<file path="config.mk">
export PLATFORM = ihp-sg13g2
export DESIGN_NAME = board_io_ctrl
export DESIGN_NICKNAME = d
export VERILOG_FILES = /design/src/rtl/board_io_ctrl.sv
export SDC_FILE = /design/constraint.sdc
export NUM_CORES = 1
export LEC_CHECK = 0
export ABC_AREA = 0
export BUFFER_PORTS_ARGS = -buffer_cell sg13g2_buf_2
export CORE_MARGIN = 18
export CORE_UTILIZATION = 53
export CTS_CLUSTER_SIZE = 6
export DETAILED_ROUTE_END_ITERATION = 12
export PLACE_DENSITY = 0.78
export SYNTH_ARGS = -nofsm -noshare
export SYNTH_HDL_FRONTEND = slang
export SYNTH_SLANG_ARGS = --single-unit
export TNS_END_PERCENT = 10
</file>
<file path="constraint.sdc">
create_clock -name clk_i -period 1.8 [get_ports clk_i]
set_clock_uncertainty 0.05 [all_clocks]
set_input_delay 0.09 -clock clk_i [delete_from_list [all_inputs] [get_ports clk_i]]
set_output_delay 0.09 -clock clk_i [all_outputs]
set_load 0.005 [all_outputs]
</file>
<file path="src/rtl/board_io_ctrl.sv">
// Board I/O front end: synchronise/debounce buttons and switches, press/release pulses, RGB PWM.
// Optional BOARD_IO_LONG_PRESS_EN adds long-press pulses; all outputs registered, no backpressure.
module board_io_ctrl #(
    parameter int NUM_BUTTONS       = 4,
    parameter int NUM_SWITCHES      = 4,
    parameter int NUM_RGB           = 4,
    parameter int PWM_BITS          = 8,
    parameter int SYNC_STAGES       = 2,
    parameter int DEBOUNCE_CYCLES   = 1000,
    parameter int LONG_PRESS_CYCLES = 50000000
) (
    input  logic                             clk_i,
    input  logic                             rstn_i,
    input  logic [NUM_BUTTONS-1:0]           buttons_i,
    input  logic [NUM_SWITCHES-1:0]          switches_i,
    output logic [NUM_BUTTONS-1:0]           btn_level_o,
    output logic [NUM_BUTTONS-1:0]           btn_press_o,
    output logic [NUM_BUTTONS-1:0]           btn_release_o,
    output logic [NUM_BUTTONS-1:0]           btn_long_o,
    output logic [NUM_SWITCHES-1:0]          sw_level_o,
    input  logic                             pwm_en_i,
    input  logic [NUM_RGB*3*PWM_BITS-1:0]    rgb_duty_i,
    output logic [NUM_RGB*3-1:0]             rgb_leds_o
);

    localparam int NUM_IN = NUM_BUTTONS + NUM_SWITCHES;
    localparam int NUM_CH = NUM_RGB * 3;
    localparam int DB_W   = $clog2(DEBOUNCE_CYCLES);
    localparam logic [DB_W-1:0]     DB_LAST  = DB_W'(DEBOUNCE_CYCLES - 1);
    localparam logic [PWM_BITS-1:0] PWM_LAST = '1;

    if (SYNC_STAGES < 2 || DEBOUNCE_CYCLES < 2 || LONG_PRESS_CYCLES < 2) begin : g_param_check
        $error("board_io_ctrl: SYNC_STAGES, DEBOUNCE_CYCLES and LONG_PRESS_CYCLES must be >= 2");
    end

    // Buttons occupy the low bits, switches the high bits of one shared input vector.
    logic [NUM_IN-1:0] w_raw;
    logic [NUM_IN-1:0] w_synced;
    logic [NUM_IN-1:0] r_sync [SYNC_STAGES];

    assign w_raw    = {switches_i, buttons_i};
    assign w_synced = r_sync[SYNC_STAGES-1];

    always_ff @(posedge clk_i) begin
        if (!rstn_i) begin
            for (int s = 0; s < SYNC_STAGES; s++) r_sync[s] <= '0;
        end else begin
            r_sync[0] <= w_raw;
            for (int s = 1; s < SYNC_STAGES; s++) r_sync[s] <= r_sync[s-1];
        end
    end

    logic [DB_W-1:0]        r_db_cnt [NUM_IN];
    logic [NUM_IN-1:0]      r_level;
    logic [NUM_IN-1:0]      w_diff;
    logic [NUM_IN-1:0]      w_toggle;
    logic [NUM_BUTTONS-1:0] r_press;
    logic [NUM_BUTTONS-1:0] r_release;

    always_comb begin
        w_diff   = w_synced ^ r_level;
        w_toggle = '0;
        for (int i = 0; i < NUM_IN; i++) w_toggle[i] = w_diff[i] && (r_db_cnt[i] == DB_LAST);
    end

    // Pulses are registered alongside the level so they share its first cycle.
    always_ff @(posedge clk_i) begin
        if (!rstn_i) begin
            r_level   <= '0;
            r_press   <= '0;
            r_release <= '0;
            for (int i = 0; i < NUM_IN; i++) r_db_cnt[i] <= '0;
        end else begin
            r_level   <= r_level ^ w_toggle;
            r_press   <= w_toggle[NUM_BUTTONS-1:0] & ~r_level[NUM_BUTTONS-1:0];
            r_release <= w_toggle[NUM_BUTTONS-1:0] &  r_level[NUM_BUTTONS-1:0];
            for (int i = 0; i < NUM_IN; i++)
                r_db_cnt[i] <= (w_diff[i] && !w_toggle[i]) ? r_db_cnt[i] + DB_W'(1) : '0;
        end
    end

    assign btn_level_o   = r_level[NUM_BUTTONS-1:0];
    assign sw_level_o    = r_level[NUM_IN-1:NUM_BUTTONS];
    assign btn_press_o   = r_press;
    assign btn_release_o = r_release;

`ifdef BOARD_IO_LONG_PRESS_EN
    localparam int LP_W = $clog2(LONG_PRESS_CYCLES + 1);
    localparam logic [LP_W-1:0] LP_SAT  = LP_W'(LONG_PRESS_CYCLES);
    localparam logic [LP_W-1:0] LP_FIRE = LP_W'(LONG_PRESS_CYCLES - 1);

    logic [LP_W-1:0]        r_lp_cnt [NUM_BUTTONS];
    logic [NUM_BUTTONS-1:0] r_long;

    // Saturating one past the fire value guarantees a single pulse per press.
    always_ff @(posedge clk_i) begin
        if (!rstn_i) begin
            r_long <= '0;
            for (int b = 0; b < NUM_BUTTONS; b++) r_lp_cnt[b] <= '0;
        end else begin
            for (int b = 0; b < NUM_BUTTONS; b++) begin
                r_long[b] <= r_level[b] && (r_lp_cnt[b] == LP_FIRE);
                if (!r_level[b])
                    r_lp_cnt[b] <= '0;
                else if (r_lp_cnt[b] != LP_SAT)
                    r_lp_cnt[b] <= r_lp_cnt[b] + LP_W'(1);
            end
        end
    end

    assign btn_long_o = r_long;
`else
    assign btn_long_o = '0;
`endif

    logic [PWM_BITS-1:0] r_pwm_cnt;
    logic [PWM_BITS-1:0] w_cnt_nxt;
    logic                r_en_d;
    logic                w_load;
    logic [PWM_BITS-1:0] r_shadow     [NUM_CH];
    logic [PWM_BITS-1:0] w_shadow_nxt [NUM_CH];
    logic [NUM_CH-1:0]   r_leds;

    // Duties are captured only at a period boundary or on the first enabled edge.
    always_comb begin
        w_cnt_nxt = pwm_en_i ? r_pwm_cnt + PWM_BITS'(1) : '0;
        w_load    = pwm_en_i && (!r_en_d || (r_pwm_cnt == PWM_LAST));
        for (int c = 0; c < NUM_CH; c++)
            w_shadow_nxt[c] = w_load ? rgb_duty_i[c*PWM_BITS +: PWM_BITS] : r_shadow[c];
    end

    always_ff @(posedge clk_i) begin
        if (!rstn_i) begin
            r_pwm_cnt <= '0;
            r_en_d    <= 1'b0;
            r_leds    <= '0;
            for (int c = 0; c < NUM_CH; c++) r_shadow[c] <= '0;
        end else begin
            r_pwm_cnt <= w_cnt_nxt;
            r_en_d    <= pwm_en_i;
            for (int c = 0; c < NUM_CH; c++) begin
                r_shadow[c] <= w_shadow_nxt[c];
                r_leds[c]   <= pwm_en_i && (w_cnt_nxt < w_shadow_nxt[c]);
            end
        end
    end

    assign rgb_leds_o = r_leds;

endmodule
</file>
-- Word-level counts from Yosys, hierarchy flattened
Memories as Yosys holds them, arrays and structs flattened.
Index checks and enable logic that the tools add are counted.
- output and inout port bits: 32
- register bits: 37
- input bits: 107
- memories: 3
- word-level logic and storage cells: 150
- bits in writable memories: 192
- memories (name ; words ; bits a word ; read ports ; clocked after memory_dff ; write ports ; RTL line ; text):
    r_shadow ; 12 ; 8 ; 12 ; 0 ; 12 ; 120 ; logic [PWM_BITS-1:0] r_shadow [NUM_CH];
    r_db_cnt ; 8 ; 10 ; 8 ; 0 ; 8 ; 53 ; logic [DB_W-1:0] r_db_cnt [NUM_IN];
    r_sync ; 2 ; 8 ; 2 ; 0 ; 2 ; 39 ; logic [NUM_IN-1:0] r_sync [SYNC_STAGES];
- magnitude comparators: 12
- reduce and logical (&&, ||, !) cells: 39
- multiplexer cells: 45
- add/sub/neg operators: 9
- bitwise logic cells: 27
- eq/ne operators: 9
- operators by type and width (kind ; number):
    $mux W8 ; 27
    $mux W10 ; 16
    $lt A8 B8 Y1 ; 12
    $add A10 B1 Y10 const B ; 8
    $eq A10 B10 Y1 const B ; 8
    $logic_and A1 B1 Y1 ; 29
    $or A1 B1 Y1 ; 22
    $xor A8 B8 Y8 ; 2
    $logic_not A1 Y1 ; 9
    $add A8 B1 Y8 const B ; 1
    $and A4 B4 Y4 ; 2
    $eq A8 B8 Y1 const B ; 1
    $not A4 Y4 ; 1
    $mux W1 ; 2
    $logic_or A1 B1 Y1 ; 1

-- Depth between registers and ports, before layout
Gate-level depths: netlist of run 1.
An unclocked memory read counts as a cell.
- word-level depth: 7
- gate-level depth with buffers: 16
- gate-level depth less buffers: 10

-- Worst setup path before layout of run 1
No wires, ideal clock.
- path kind: reg-to-reg
- start point: register r_pwm_cnt[0]
- end point: register r_leds[2], in the netlist rgb_leds_o[2]
- path slack: 0.014 ns
- stages on the path, launching flop included: 16
- required time: 1.624 ns
- buffers on the path: 5
- data arrival time: 1.610 ns
- setup time: 0.126 ns
- period minus slack after synthesis: 1.786 ns
- cells stage by stage: dfrbpq_1 > buf_16 > and4_1 > buf_8 > a21oi_2 > buf_8 > nor2_2 > buf_8 > buf_16 > mux2_1 > a22oi_1 > nand2b_1 > nor4_1 > nor4_2 > o21ai_1 > a21oi_1
- longest elaborated chain between the ends: 6
- elaborated cells on any way between the ends: 8
- classes of those cells: add/sub (1); order compare (1); eq/ne (1); mux (2); reduce/logical (3)
- RTL lines (element ; RTL line ; text):
    from (decl) ; 116 ; logic [PWM_BITS-1:0] r_pwm_cnt;
    from (signal assigned) ; 139 ; r_pwm_cnt <= w_cnt_nxt;
    branches (longest 4 deep; another with $add A8 B1 Y8) ; n/a ;
    $lt A8 B8 Y1 (*) ; 143 ; r_leds[c] <= pwm_en_i && (w_cnt_nxt < w_shadow_nxt[c]);
    $logic_and A1 B1 Y1 (*) ; 143 ;
    to (signal, indexed assignment) ; 143 ;
    to (decl) ; 122 ; logic [NUM_CH-1:0] r_leds;
Every way passes the cells marked *.
A chain may end at the register's enable or synchronous reset.

-- Final worst setup path of run 1
- start point: register r_pwm_cnt[1]
- end point: register r_leds[0], in the netlist rgb_leds_o[0]
The elaborated chain is that of the path after synthesis.

==> flow_summary.json, run 1 <==
{
  "outcome": "finished with violations",
  "violations": "setup timing",
  "n_fill_cell": 1861,
  "slew_headroom": 0.841,
  "critPathKind": "reg2reg",
  "antennaDiodeCount": 0,
  "startpoint_type": "flip-flop",
  "finalWirelength_um": 40200,
  "cp-end-kind": "flip-flop",
  "clockBufferDepth": 3,
  "layout_common_cells": "dfrbpq_1, tiehi, buf_2, nor2_1, nand2_1",
  "seq_power_share": 0.539,
  "tapCellCount": 0,
  "syn_area_per_cell_um2": 17.3,
  "path_clk_slew_ps": 20,
  "synthesis.area_um2": 21500,
  "p_switching_mw": 2.13,
  "initial_core_util": 0.533,
  "final_cells": 1761,
  "cp.arrival_ps": 1960,
  "reg2reg_from": "r_pwm_cnt[1]",
  "tightest_slew_ps": 398,
  "wl_per_cell_um": 22.8,
  "cts.sinks": 229,
  "core_um2": 40300,
  "synthCells": 1244,
  "comb_power_share": 0.066,
  "grt_use_total": 0.0933,
  "cts-root-buf": "buf_8",
  "dpl.hpwl_um": 30900,
  "cp_max_fo": 7,
  "power_leakage_nw": 984,
  "num_io_pins": 139,
  "ant_nets": 0,
  "p_sw_frac": 0.161,
  "setup_slack_ps": -44.2,
  "die_area_um2": 56300,
  "htree_levels": 3,
  "finalWeightedCongestion": 0.501,
  "clock_latency_ps": 310,
  "firstDrtPassIters": 4,
  "critPathRequiredTime_ps": 1920,
  "drt_iter0_drc": 461,
  "hold_path_startpoint": "rgb_duty_i[78]",
  "max_freq_ghz": 0.542,
  "dpl.cell_count": 1659,
  "fp.dieH_um": 237,
  "cts_tree": "done",
  "drive_gt1_frac": 0.145,
  "vias_per_cell": 5.42,
  "period_share": 1.02,
  "ys_seq_area_frac": 0.522,
  "ys_types": 36,
  "powerDensity_nw_per_um2": 480,
  "rows": 53,
  "grt_pass1_wl_um": 63000,
  "p_int_mw": 11.1,
  "clkPwrFrac": 0.395,
  "utilization": 0.684,
  "finalSetupViolCount": 8,
  "rsz0062_at_grt": "yes",
  "whs_ps": 21.0,
  "grt-ovfl-total": 0,
  "io_buffers": 134,
  "synth_warnings": 1,
  "die_w_um": 237,
  "worstHoldPathType": "in2reg",
  "antenna_found_initial": 0,
  "grt_max_degree": 9,
  "tns_ps": -189,
  "drcViolationCount": 0,
  "cts-buffers-inserted": 48,
  "nets": 1867,
  "pre_cts_ws_ps": -52.9,
  "period_minus_slack_ps": 1840,
  "drv_fanout": 0,
  "ys_ff_latch": 229,
  "grt_pass1_vias": 9706,
  "slew_viol_final": 0,
  "max_cap_violations": 0,
  "vias": 9550,
  "vdd.ir_drop.worst_uv": 12200,
  "startpoint": "r_pwm_cnt[1]",
  "synth_flop_cell": "dfrbpq_1",
  "syn_to_final_growth_pct": 28.2,
  "finalHoldViolCount": 0
}
==> power by group through the flow <==
stage	Sequential, mW	Clock (mW)	Combinational [mW]
6_report	7.13	5.22	0.868
5_1_grt	7.14	5.48	0.960
4_1_cts	7.13	5.28	0.834
3_5_place_dp	7.18	0	0.782
3_3_place_gp	7.18	0	0.766
2_1_floorplan	7.17	0	0.539
==> per-stage QoR <==
step / power (mW) / instance area, um2
finish: 13.2 / 27600
CTS: 13.2 / 27300
floorplan: 7.71 / 23200
global route: 13.6 / 27600
detailed placement: 7.96 / 24700
global placement: 7.94 / 24700
==> area by class of cell <==
class	count	area [um2]	area share
multi-input cells	906	9350	0.339
tie cells	233	1690	0.0614
clock buffers	49	2030	0.0735
flip-flops and latches	229	11200	0.407
inverters	27	149	0.00540
clock inverters	2	16.3	0.000593
repair buffers	315	3110	0.113
==> layer usage <==
layer	GRT usage	routed length (um)	up-vias
Metal1	-	-	5194
Metal2	0.239	22200	4139
Metal4	0.00216	1180	2
Metal3	0.143	16800	215
Metal5	0	33	-
==> registers in the layout, summed over array words and instances, names as in the netlist <==
signal	cells
btn_press_o	4
r_sync	16
r_en_d	1
r_shadow	96
rgb_leds_o	12
btn_release_o	4
r_db_cnt	80
r_pwm_cnt	8
r_level	8
==> Yosys cell counts (18+ instances only) <==
cell	instances	area share
a21oi_1	64	0.027
a22oi_1	23	0.012
and2_1	98	0.041
buf_1	52	0.018
dfrbpq_1	229	0.52
inv_1	27	0.0068
mux2_1	71	0.060
nand2_1	112	0.038
nand2b_1	26	0.011
nand3_1	50	0.021
nand4_1	18	0.0091
nor2_1	155	0.052
nor3_1	46	0.019
o21ai_1	70	0.030
xnor2_1	39	0.026
xor2_1	55	0.037
==> worst max-delay path, stage by stage, from the launching register on <==
cell,delay [ps]
dfrbpq_1,180
and4_1,210
a21o_2,170
buf_2,130
nand3_1,150
nand3_1,70
nand3_1,140
a22oi_1,200
nor4_2,70
nor4_2,160
nand2_1,80
a21oi_1,80
==> what timing repair did <==
| action | 4_1_cts | 5_1_grt |
|---|---|---|
| setup endpoints to repair | 8 | 12 |
| endpoints found under the hold margin | 29 | 0 |
| gates resized for setup | 4 | 28 |
| pin swaps | 4 | 31 |
| hold buffers | 31 | 0 |
| cloned | 0 | 0 |
| setup buffers | 8 | 12 |
==> cells by family after synthesis <==
| family | count (synthesis) | synth area share |
|---|---|---|
| compound gates | 179 | 0.0827 |
| xor+xnor | 94 | 0.0635 |
| buf+inv | 107 | 0.0477 |
| flops | 229 | 0.522 |
| mux | 71 | 0.0599 |
| other cells | 2 | 0.000675 |
| simple gates | 562 | 0.224 |
==> worst paths after layout <==
kind                                         to  slack, ps  cells past startpoint
worst max-delay path              rgb_leds_o[0]        -40                     11
worst min-delay path            r_shadow[2][14]         20                      3
worst max register to register    rgb_leds_o[0]        -40                     11
worst min register to register     r_sync[0][8]        210                      1
Power figures use the tool's default switching activity.
==> run 2: changes to the inputs <==
--- a/config.mk
+++ b/config.mk
@@ -8,10 +8,10 @@
 export ABC_AREA = 0
 export BUFFER_PORTS_ARGS = -buffer_cell sg13g2_buf_2
 export CORE_MARGIN = 18
-export CORE_UTILIZATION = 53
+export CORE_UTILIZATION = 63
 export CTS_CLUSTER_SIZE = 6
 export DETAILED_ROUTE_END_ITERATION = 12
-export PLACE_DENSITY = 0.78
+export PLACE_DENSITY = 0.87
 export SYNTH_ARGS = -nofsm -noshare
 export SYNTH_HDL_FRONTEND = slang
 export SYNTH_SLANG_ARGS = --single-unit
==> constraint.sdc (replaced) <==
create_clock -name clk_i -period 2.2 [get_ports clk_i]
set_clock_uncertainty 0.05 [all_clocks]
set_input_delay 0.11 -clock clk_i [delete_from_list [all_inputs] [get_ports clk_i]]
set_output_delay 0.11 -clock clk_i [all_outputs]
set_load 0.005 [all_outputs]
==> run 2 against run 1 <==
Net effect: the run now ends clean; combinational power down 23%; final area down 2.8%; via count increased by 1.8%; utilization grew 12 points; critical path depth increased by 1; sequential cell count unchanged; hold slack about the same; fmax is 12% lower; worst setup slack gained 160 ps; critical endpoint is now rgb_leds_o[8].
==> flow_summary.json, run 2 (synthesis results as in run 1) <==
{
  "register_area_um2": 11200,
  "finalSetupViolCount": 0,
  "vias_per_cell": 5.70,
  "whs_ps": 21.5,
  "period_minus_slack_ps": 2090,
  "firstDrtPassIters": 5,
  "cts-root-buf": "buf_8",
  "period_share": 0.949,
  "drcViolationCount": 0,
  "antennaDiodeCount": 0,
  "crit_buf_inv": 2,
  "placed_cell_area_um2": 24200,
  "max_cap_violations": 0,
  "critPathRequiredTime_ps": 2320,
  "design_area_um2": 26800,
  "finalWeightedCongestion": 0.500,
  "io_buffers": 134,
  "cp.arrival_ps": 2210,
  "slew_headroom": 0.852,
  "startpoint_type": "flip-flop",
  "outcome": "finished clean",
  "whs_endpoint": "r_shadow[2][28]",
  "wl_per_cell_um": 24.1,
  "r2r_setup_slack_ps": 110,
  "reg2reg_from": "r_pwm_cnt[0]",
  "layout_common_cells": "dfrbpq_1, tiehi, nor2_1, buf_2, nand2_1",
  "core_um2": 33400,
  "cts-buffers-inserted": 48,
  "setup_slack_ps": 113,
  "crit_family": "compound AO/OA/AOI/OAI gates",
  "crit_chain": "and4_2 > a21oi_2 > nor2_2 > buf_4 > buf_1 > a22oi_1 > o21ai_1 > a21oi_1 > o21ai_1 > a22oi_1 > o21ai_1 > and2_1",
  "tapCellCount": 0,
  "grt_pass1_wl_um": 64800,
  "path_clk_slew_ps": 20,
  "rows": 48,
  "vias": 9726,
  "hold_path_startpoint": "rgb_duty_i[92]",
  "reg_top3": "r_shadow x96, r_db_cnt x80, r_sync x16",
  "num_io_pins": 139,
  "crit_slowest_cell": "and4_2",
  "htree_levels": 3,
  "finalWirelength_um": 41000,
  "dpl.hpwl_um": 30600,
  "clockBufferDepth": 3,
  "antenna_found_initial": 0,
  "cp-end-kind": "flip-flop",
  "powerDensity_nw_per_um2": 402,
  "timing.rr.end": "rgb_leds_o[8]",
  "worstHoldPathCells": 3,
  "syn_to_final_growth_pct": 24.7,
  "vdd.ir_drop.worst_uv": 6510,
  "n_fill_cell": 1312,
  "slew_viol_final": 0,
  "max_stage_delay_ps": 250,
  "clock_latency_ps": 300,
  "cts.sinks": 229,
  "top_register": "r_shadow",
  "die_area_um2": 48700,
  "grt-ovfl-total": 0,
  "die_w_um": 221,
  "drt_iter0_drc": 541,
  "critPathKind": "reg2reg",
  "largest_reg_flops": 96,
  "tightest_slew_ps": 371,
  "nets": 1812,
  "grt_max_degree": 9,
  "worstHoldPathType": "in2reg",
  "fp.dieH_um": 221,
  "max_freq_ghz": 0.479,
  "ant_nets": 0,
  "total_power_mw": 10.8,
  "drv_fanout": 0,
  "multi_input_area_um2": 9250,
  "power_leakage_nw": 605,
  "drive_gt1_frac": 0.120,
  "grt_use_total": 0.111,
  "cts_tree": "done",
  "cp_max_fo": 8,
  "initial_core_util": 0.643,
  "cp_common_cell": "o21ai_1",
  "finalHoldViolCount": 0,
  "pre_cts_ws_ps": 111,
  "grt_pass1_vias": 9894,
  "r2r_cells": 12,
  "rsz0062_at_grt": "yes"
}
==> run 2: cell count changes in the layout (fill, tap and decap cells not counted), moves of 5 or more <==
cell and delta:
buf_4 -5, buf_1 -21, buf_8 -11, a21oi_2 -6
buf_2 -17, a21oi_1 +6
==> run 2: what timing repair did <==
action / 4_1_cts / 5_1_grt
hold buffers: 30 / 0
resized for setup: 0 / 6
hold endpoints to repair: 31 / 0
setup buffers: 0 / 1
endpoints found under the setup margin: 0 / 11
==> run 2: worst max-delay path by stage <==
| stage | start | end | slack, ps | cells after the start |
|---|---|---|---|---|
| 2_1_floorplan | r_pwm_cnt[0] | rgb_leds_o[2] | 410 | 15 |
| 3_3_place_gp | r_pwm_cnt[0] | rgb_leds_o[8] | 240 | 12 |
| 3_5_place_dp | r_pwm_cnt[0] | rgb_leds_o[4] | 110 | 12 |
| 4_1_cts | r_pwm_cnt[0] | rgb_leds_o[4] | 90 | 12 |
| 5_1_grt | r_pwm_cnt[0] | rgb_leds_o[11] | -30 | 12 |
| 6_report | r_pwm_cnt[0] | rgb_leds_o[8] | 110 | 12 |
==> run 2: stage by stage <==
step                setup TNS [ps]   util  cells
floorplan                        0      -   1475
global placement                 0  0.725   1624
detailed placement               0  0.725   1624
CTS                              0  0.801   1705
global route                 -64.8  0.801   1706
finish                           0  0.801   1706
==> run 2: tightest hold or removal path: cells and delay by family <==
family / cells / cell delay, ps
AO/OA/AOI/OAI: 1 / 110
buffers and inverters: 1 / 70
AND/OR/NAND/NOR: 1 / 40
==> run 2: layout make-up <==
cell class	count	area share
clock buffers	49	0.0756
repair buffers	260	0.0915
tie cells	233	0.0631
flip-flops and latches	229	0.419
multi-input cells	906	0.345
inverters	27	0.00548
clock inverters	2	0.000609
==> run 2: power breakdown <==
group | switching, mW | total, mW | internal (mW)
sequential | 0.0332 | 5.83 | 5.80
clock | 1.33 | 4.27 | 2.93
combinational | 0.368 | 0.667 | 0.300
total | 1.73 | 10.8 | 9.03
==> run 2: per-layer routing <==
layer	global-route usage	vias up	part of all wire	wire [um]
Metal1	-	5073	-	-
Metal2	0.295	4324	0.56	22800
Metal3	0.162	327	0.40	16500
Metal4	0.00434	2	0.042	1710
Metal5	0	-	0.00022	9
==> run 3: changes to the inputs <==
==> constraint.sdc (replaced) <==
create_clock -name clk_i -period 2.2 [get_ports clk_i]
set_clock_uncertainty 0.05 [all_clocks]
set_input_delay 0.22 -clock clk_i [delete_from_list [all_inputs] [get_ports clk_i]]
set_output_delay 0.22 -clock clk_i [all_outputs]
set_load 0.005 [all_outputs]
==> run 3 against run 2 <==
Net effect: clock power about the same; sequential cell count unchanged; critical path type unchanged; total power decreased by 0.21%; worst setup slack got worse by 2.7 ps; largest power group unchanged; first-iteration DRC count increased by 5.4%; final area decreased by 1.5%; hold slack improved by 9.9 ps.
==> flow_summary.json, run 3 (synthesis results as in run 1) <==
{
  "design_area_um2": 26400,
  "largest_reg_flops": 96,
  "wl_per_cell_um": 24.1,
  "cts.sinks": 229,
  "vias_per_cell": 5.68,
  "dr_wl_metal3_um": 16000,
  "register_area_um2": 11200,
  "power_leakage_nw": 619,
  "max_freq_ghz": 0.478,
  "total_power_mw": 10.7,
  "firstDrtPassIters": 4,
  "placed_cell_area_um2": 24200,
  "drv_fanout": 0,
  "r2r_setup_slack_ps": 110,
  "worstHoldPathCells": 2,
  "period_share": 0.950,
  "max_cap_violations": 0,
  "nets": 1789,
  "crit_chain": "and4_1 > a21oi_2 > nor2_2 > buf_4 > buf_1 > mux2_1 > a22oi_1 > inv_1 > nor4_1 > nor4_2 > o21ai_1 > a21oi_1",
  "reg_top3": "r_shadow x96, r_db_cnt x80, r_sync x16",
  "finalSetupViolCount": 0,
  "path_clk_slew_ps": 20,
  "slew_viol_final": 0,
  "top_register": "r_shadow",
  "vias": 9555,
  "cts-root-buf": "buf_8",
  "grt_max_degree": 9,
  "tns_ps": 0,
  "n_fill_cell": 1346,
  "critPathRequiredTime_ps": 2320,
  "outcome": "finished clean",
  "die_area_um2": 48700,
  "comb_power_share": 0.059,
  "num_io_pins": 139,
  "htree_levels": 3,
  "io_buffers": 134,
  "startpoint_type": "flip-flop",
  "grt_pass1_vias": 9633,
  "antenna_found_initial": 0,
  "finalHoldViolCount": 0,
  "clockBufferDepth": 3,
  "drcViolationCount": 0,
  "syn_to_final_growth_pct": 22.8,
  "antennaDiodeCount": 0,
  "worstHoldPathType": "in2reg",
  "grt-ovfl-total": 0,
  "p_switching_mw": 1.73,
  "critPathKind": "reg2reg",
  "vdd.ir_drop.worst_uv": 5930,
  "tightest_slew_ps": 432,
  "grt_pass1_wl_um": 63900,
  "slew_headroom": 0.828,
  "clkPwrFrac": 0.398,
  "timing.rr.end": "rgb_leds_o[0]",
  "seq_power_share": 0.543,
  "powerDensity_nw_per_um2": 407,
  "period_minus_slack_ps": 2090,
  "cts_tree": "done",
  "finalWirelength_um": 40600,
  "finalWeightedCongestion": 0.500,
  "layout_common_cells": "dfrbpq_1, tiehi, nor2_1, buf_2, nand2_1",
  "metal4_length_um": 1460,
  "core_um2": 33400,
  "r2r_cells": 12,
  "grt_use_total": 0.110,
  "cts-buffers-inserted": 48,
  "max_stage_delay_ps": 230,
  "clock_latency_ps": 300,
  "reg2reg_from": "r_pwm_cnt[4]",
  "hold_path_startpoint": "buttons_i[0]",
  "drt-metal2-wl_um": 23000,
  "whs_endpoint": "r_sync[0][0]",
  "drt_iter0_drc": 570,
  "multi_input_area_um2": 9240,
  "cp-end-kind": "flip-flop",
  "cp_max_fo": 8,
  "cp.arrival_ps": 2210,
  "initial_core_util": 0.643,
  "utilization": 0.789,
  "drive_gt1_frac": 0.121,
  "ant_nets": 0,
  "p_int_mw": 9.01,
  "dpl.hpwl_um": 31000,
  "p_sw_frac": 0.161,
  "whs_ps": 31.4,
  "fp.dieH_um": 221,
  "rows": 48,
  "crit_slowest_cell": "and4_1",
  "tapCellCount": 0,
  "die_w_um": 221
}
[run 3: changes by cell type in the layout (fill, tap and decap cells not counted)]
cell,change
dlygate4sd3_1,-25
buf_4,+3
a21oi_1,+1
a21oi_2,-1
and4_1,+1
and4_2,-1
buf_8,-1
nand2_1,+1
nand2_2,-1
[run 3: routing by layer]
layer | track usage | share of wire | vias to the layer above
Metal1 | - | - | 5039
Metal2 | 0.295 | 0.57 | 4231
Metal3 | 0.160 | 0.40 | 278
Metal4 | 0.00190 | 0.036 | 7
Metal5 | 0 | 0.0016 | -
[run 3: through the flow]
step                instances  setup WS [ps]
global route             1683          -11.4
floorplan                1475            414
finish                   1683            110
detailed placement       1626            106
CTS                      1678           86.6
global placement         1626            209
[run 3: worst max-delay path, delay by kind of cell, from the launching register on]
family / cells / cell delay (ps)
DFF: 1 / 220
and+or+nand+nor: 4 / 640
muxes: 1 / 230
buffers and inverters: 3 / 340
AOI/OAI and AO/OA: 4 / 470
[run 3: area by class of cell]
type                            count  share of cell area
Clock buffer                       49              0.0768
Clock inverter                      2            0.000619
Inverter                           27             0.00557
Multi-Input combinational cell    906               0.350
Sequential cell                   229               0.425
Tie cell                          233              0.0641
Timing Repair Buffer              237              0.0782
[run 3: what timing repair did]
item,4_1_cts,5_1_grt
gates resized for setup,0,5
hold endpoints to repair,1,4
setup endpoints to repair,0,7
setup buffers,0,1
hold buffers,1,4
[run 3: power groups by stage]
stage / combinational, mW / clock [mW] / sequential [mW]
floorplan: 0.441 / 0 / 5.86
global route: 0.705 / 4.45 / 5.84
CTS: 0.616 / 4.29 / 5.84
finish: 0.637 / 4.27 / 5.84
detailed placement: 0.608 / 0 / 5.88
global placement: 0.590 / 0 / 5.87
[run 3: worst max-delay path by stage]
| stage | startpoint | to |
|---|---|---|
| finish | r_pwm_cnt[4] | rgb_leds_o[0] |
| global route | r_pwm_cnt[1] | rgb_leds_o[4] |
| global placement | r_pwm_cnt[5] | rgb_leds_o[4] |
| CTS | r_pwm_cnt[5] | rgb_leds_o[4] |
| floorplan | r_pwm_cnt[0] | rgb_leds_o[2] |
| detailed placement | r_pwm_cnt[5] | rgb_leds_o[4] |
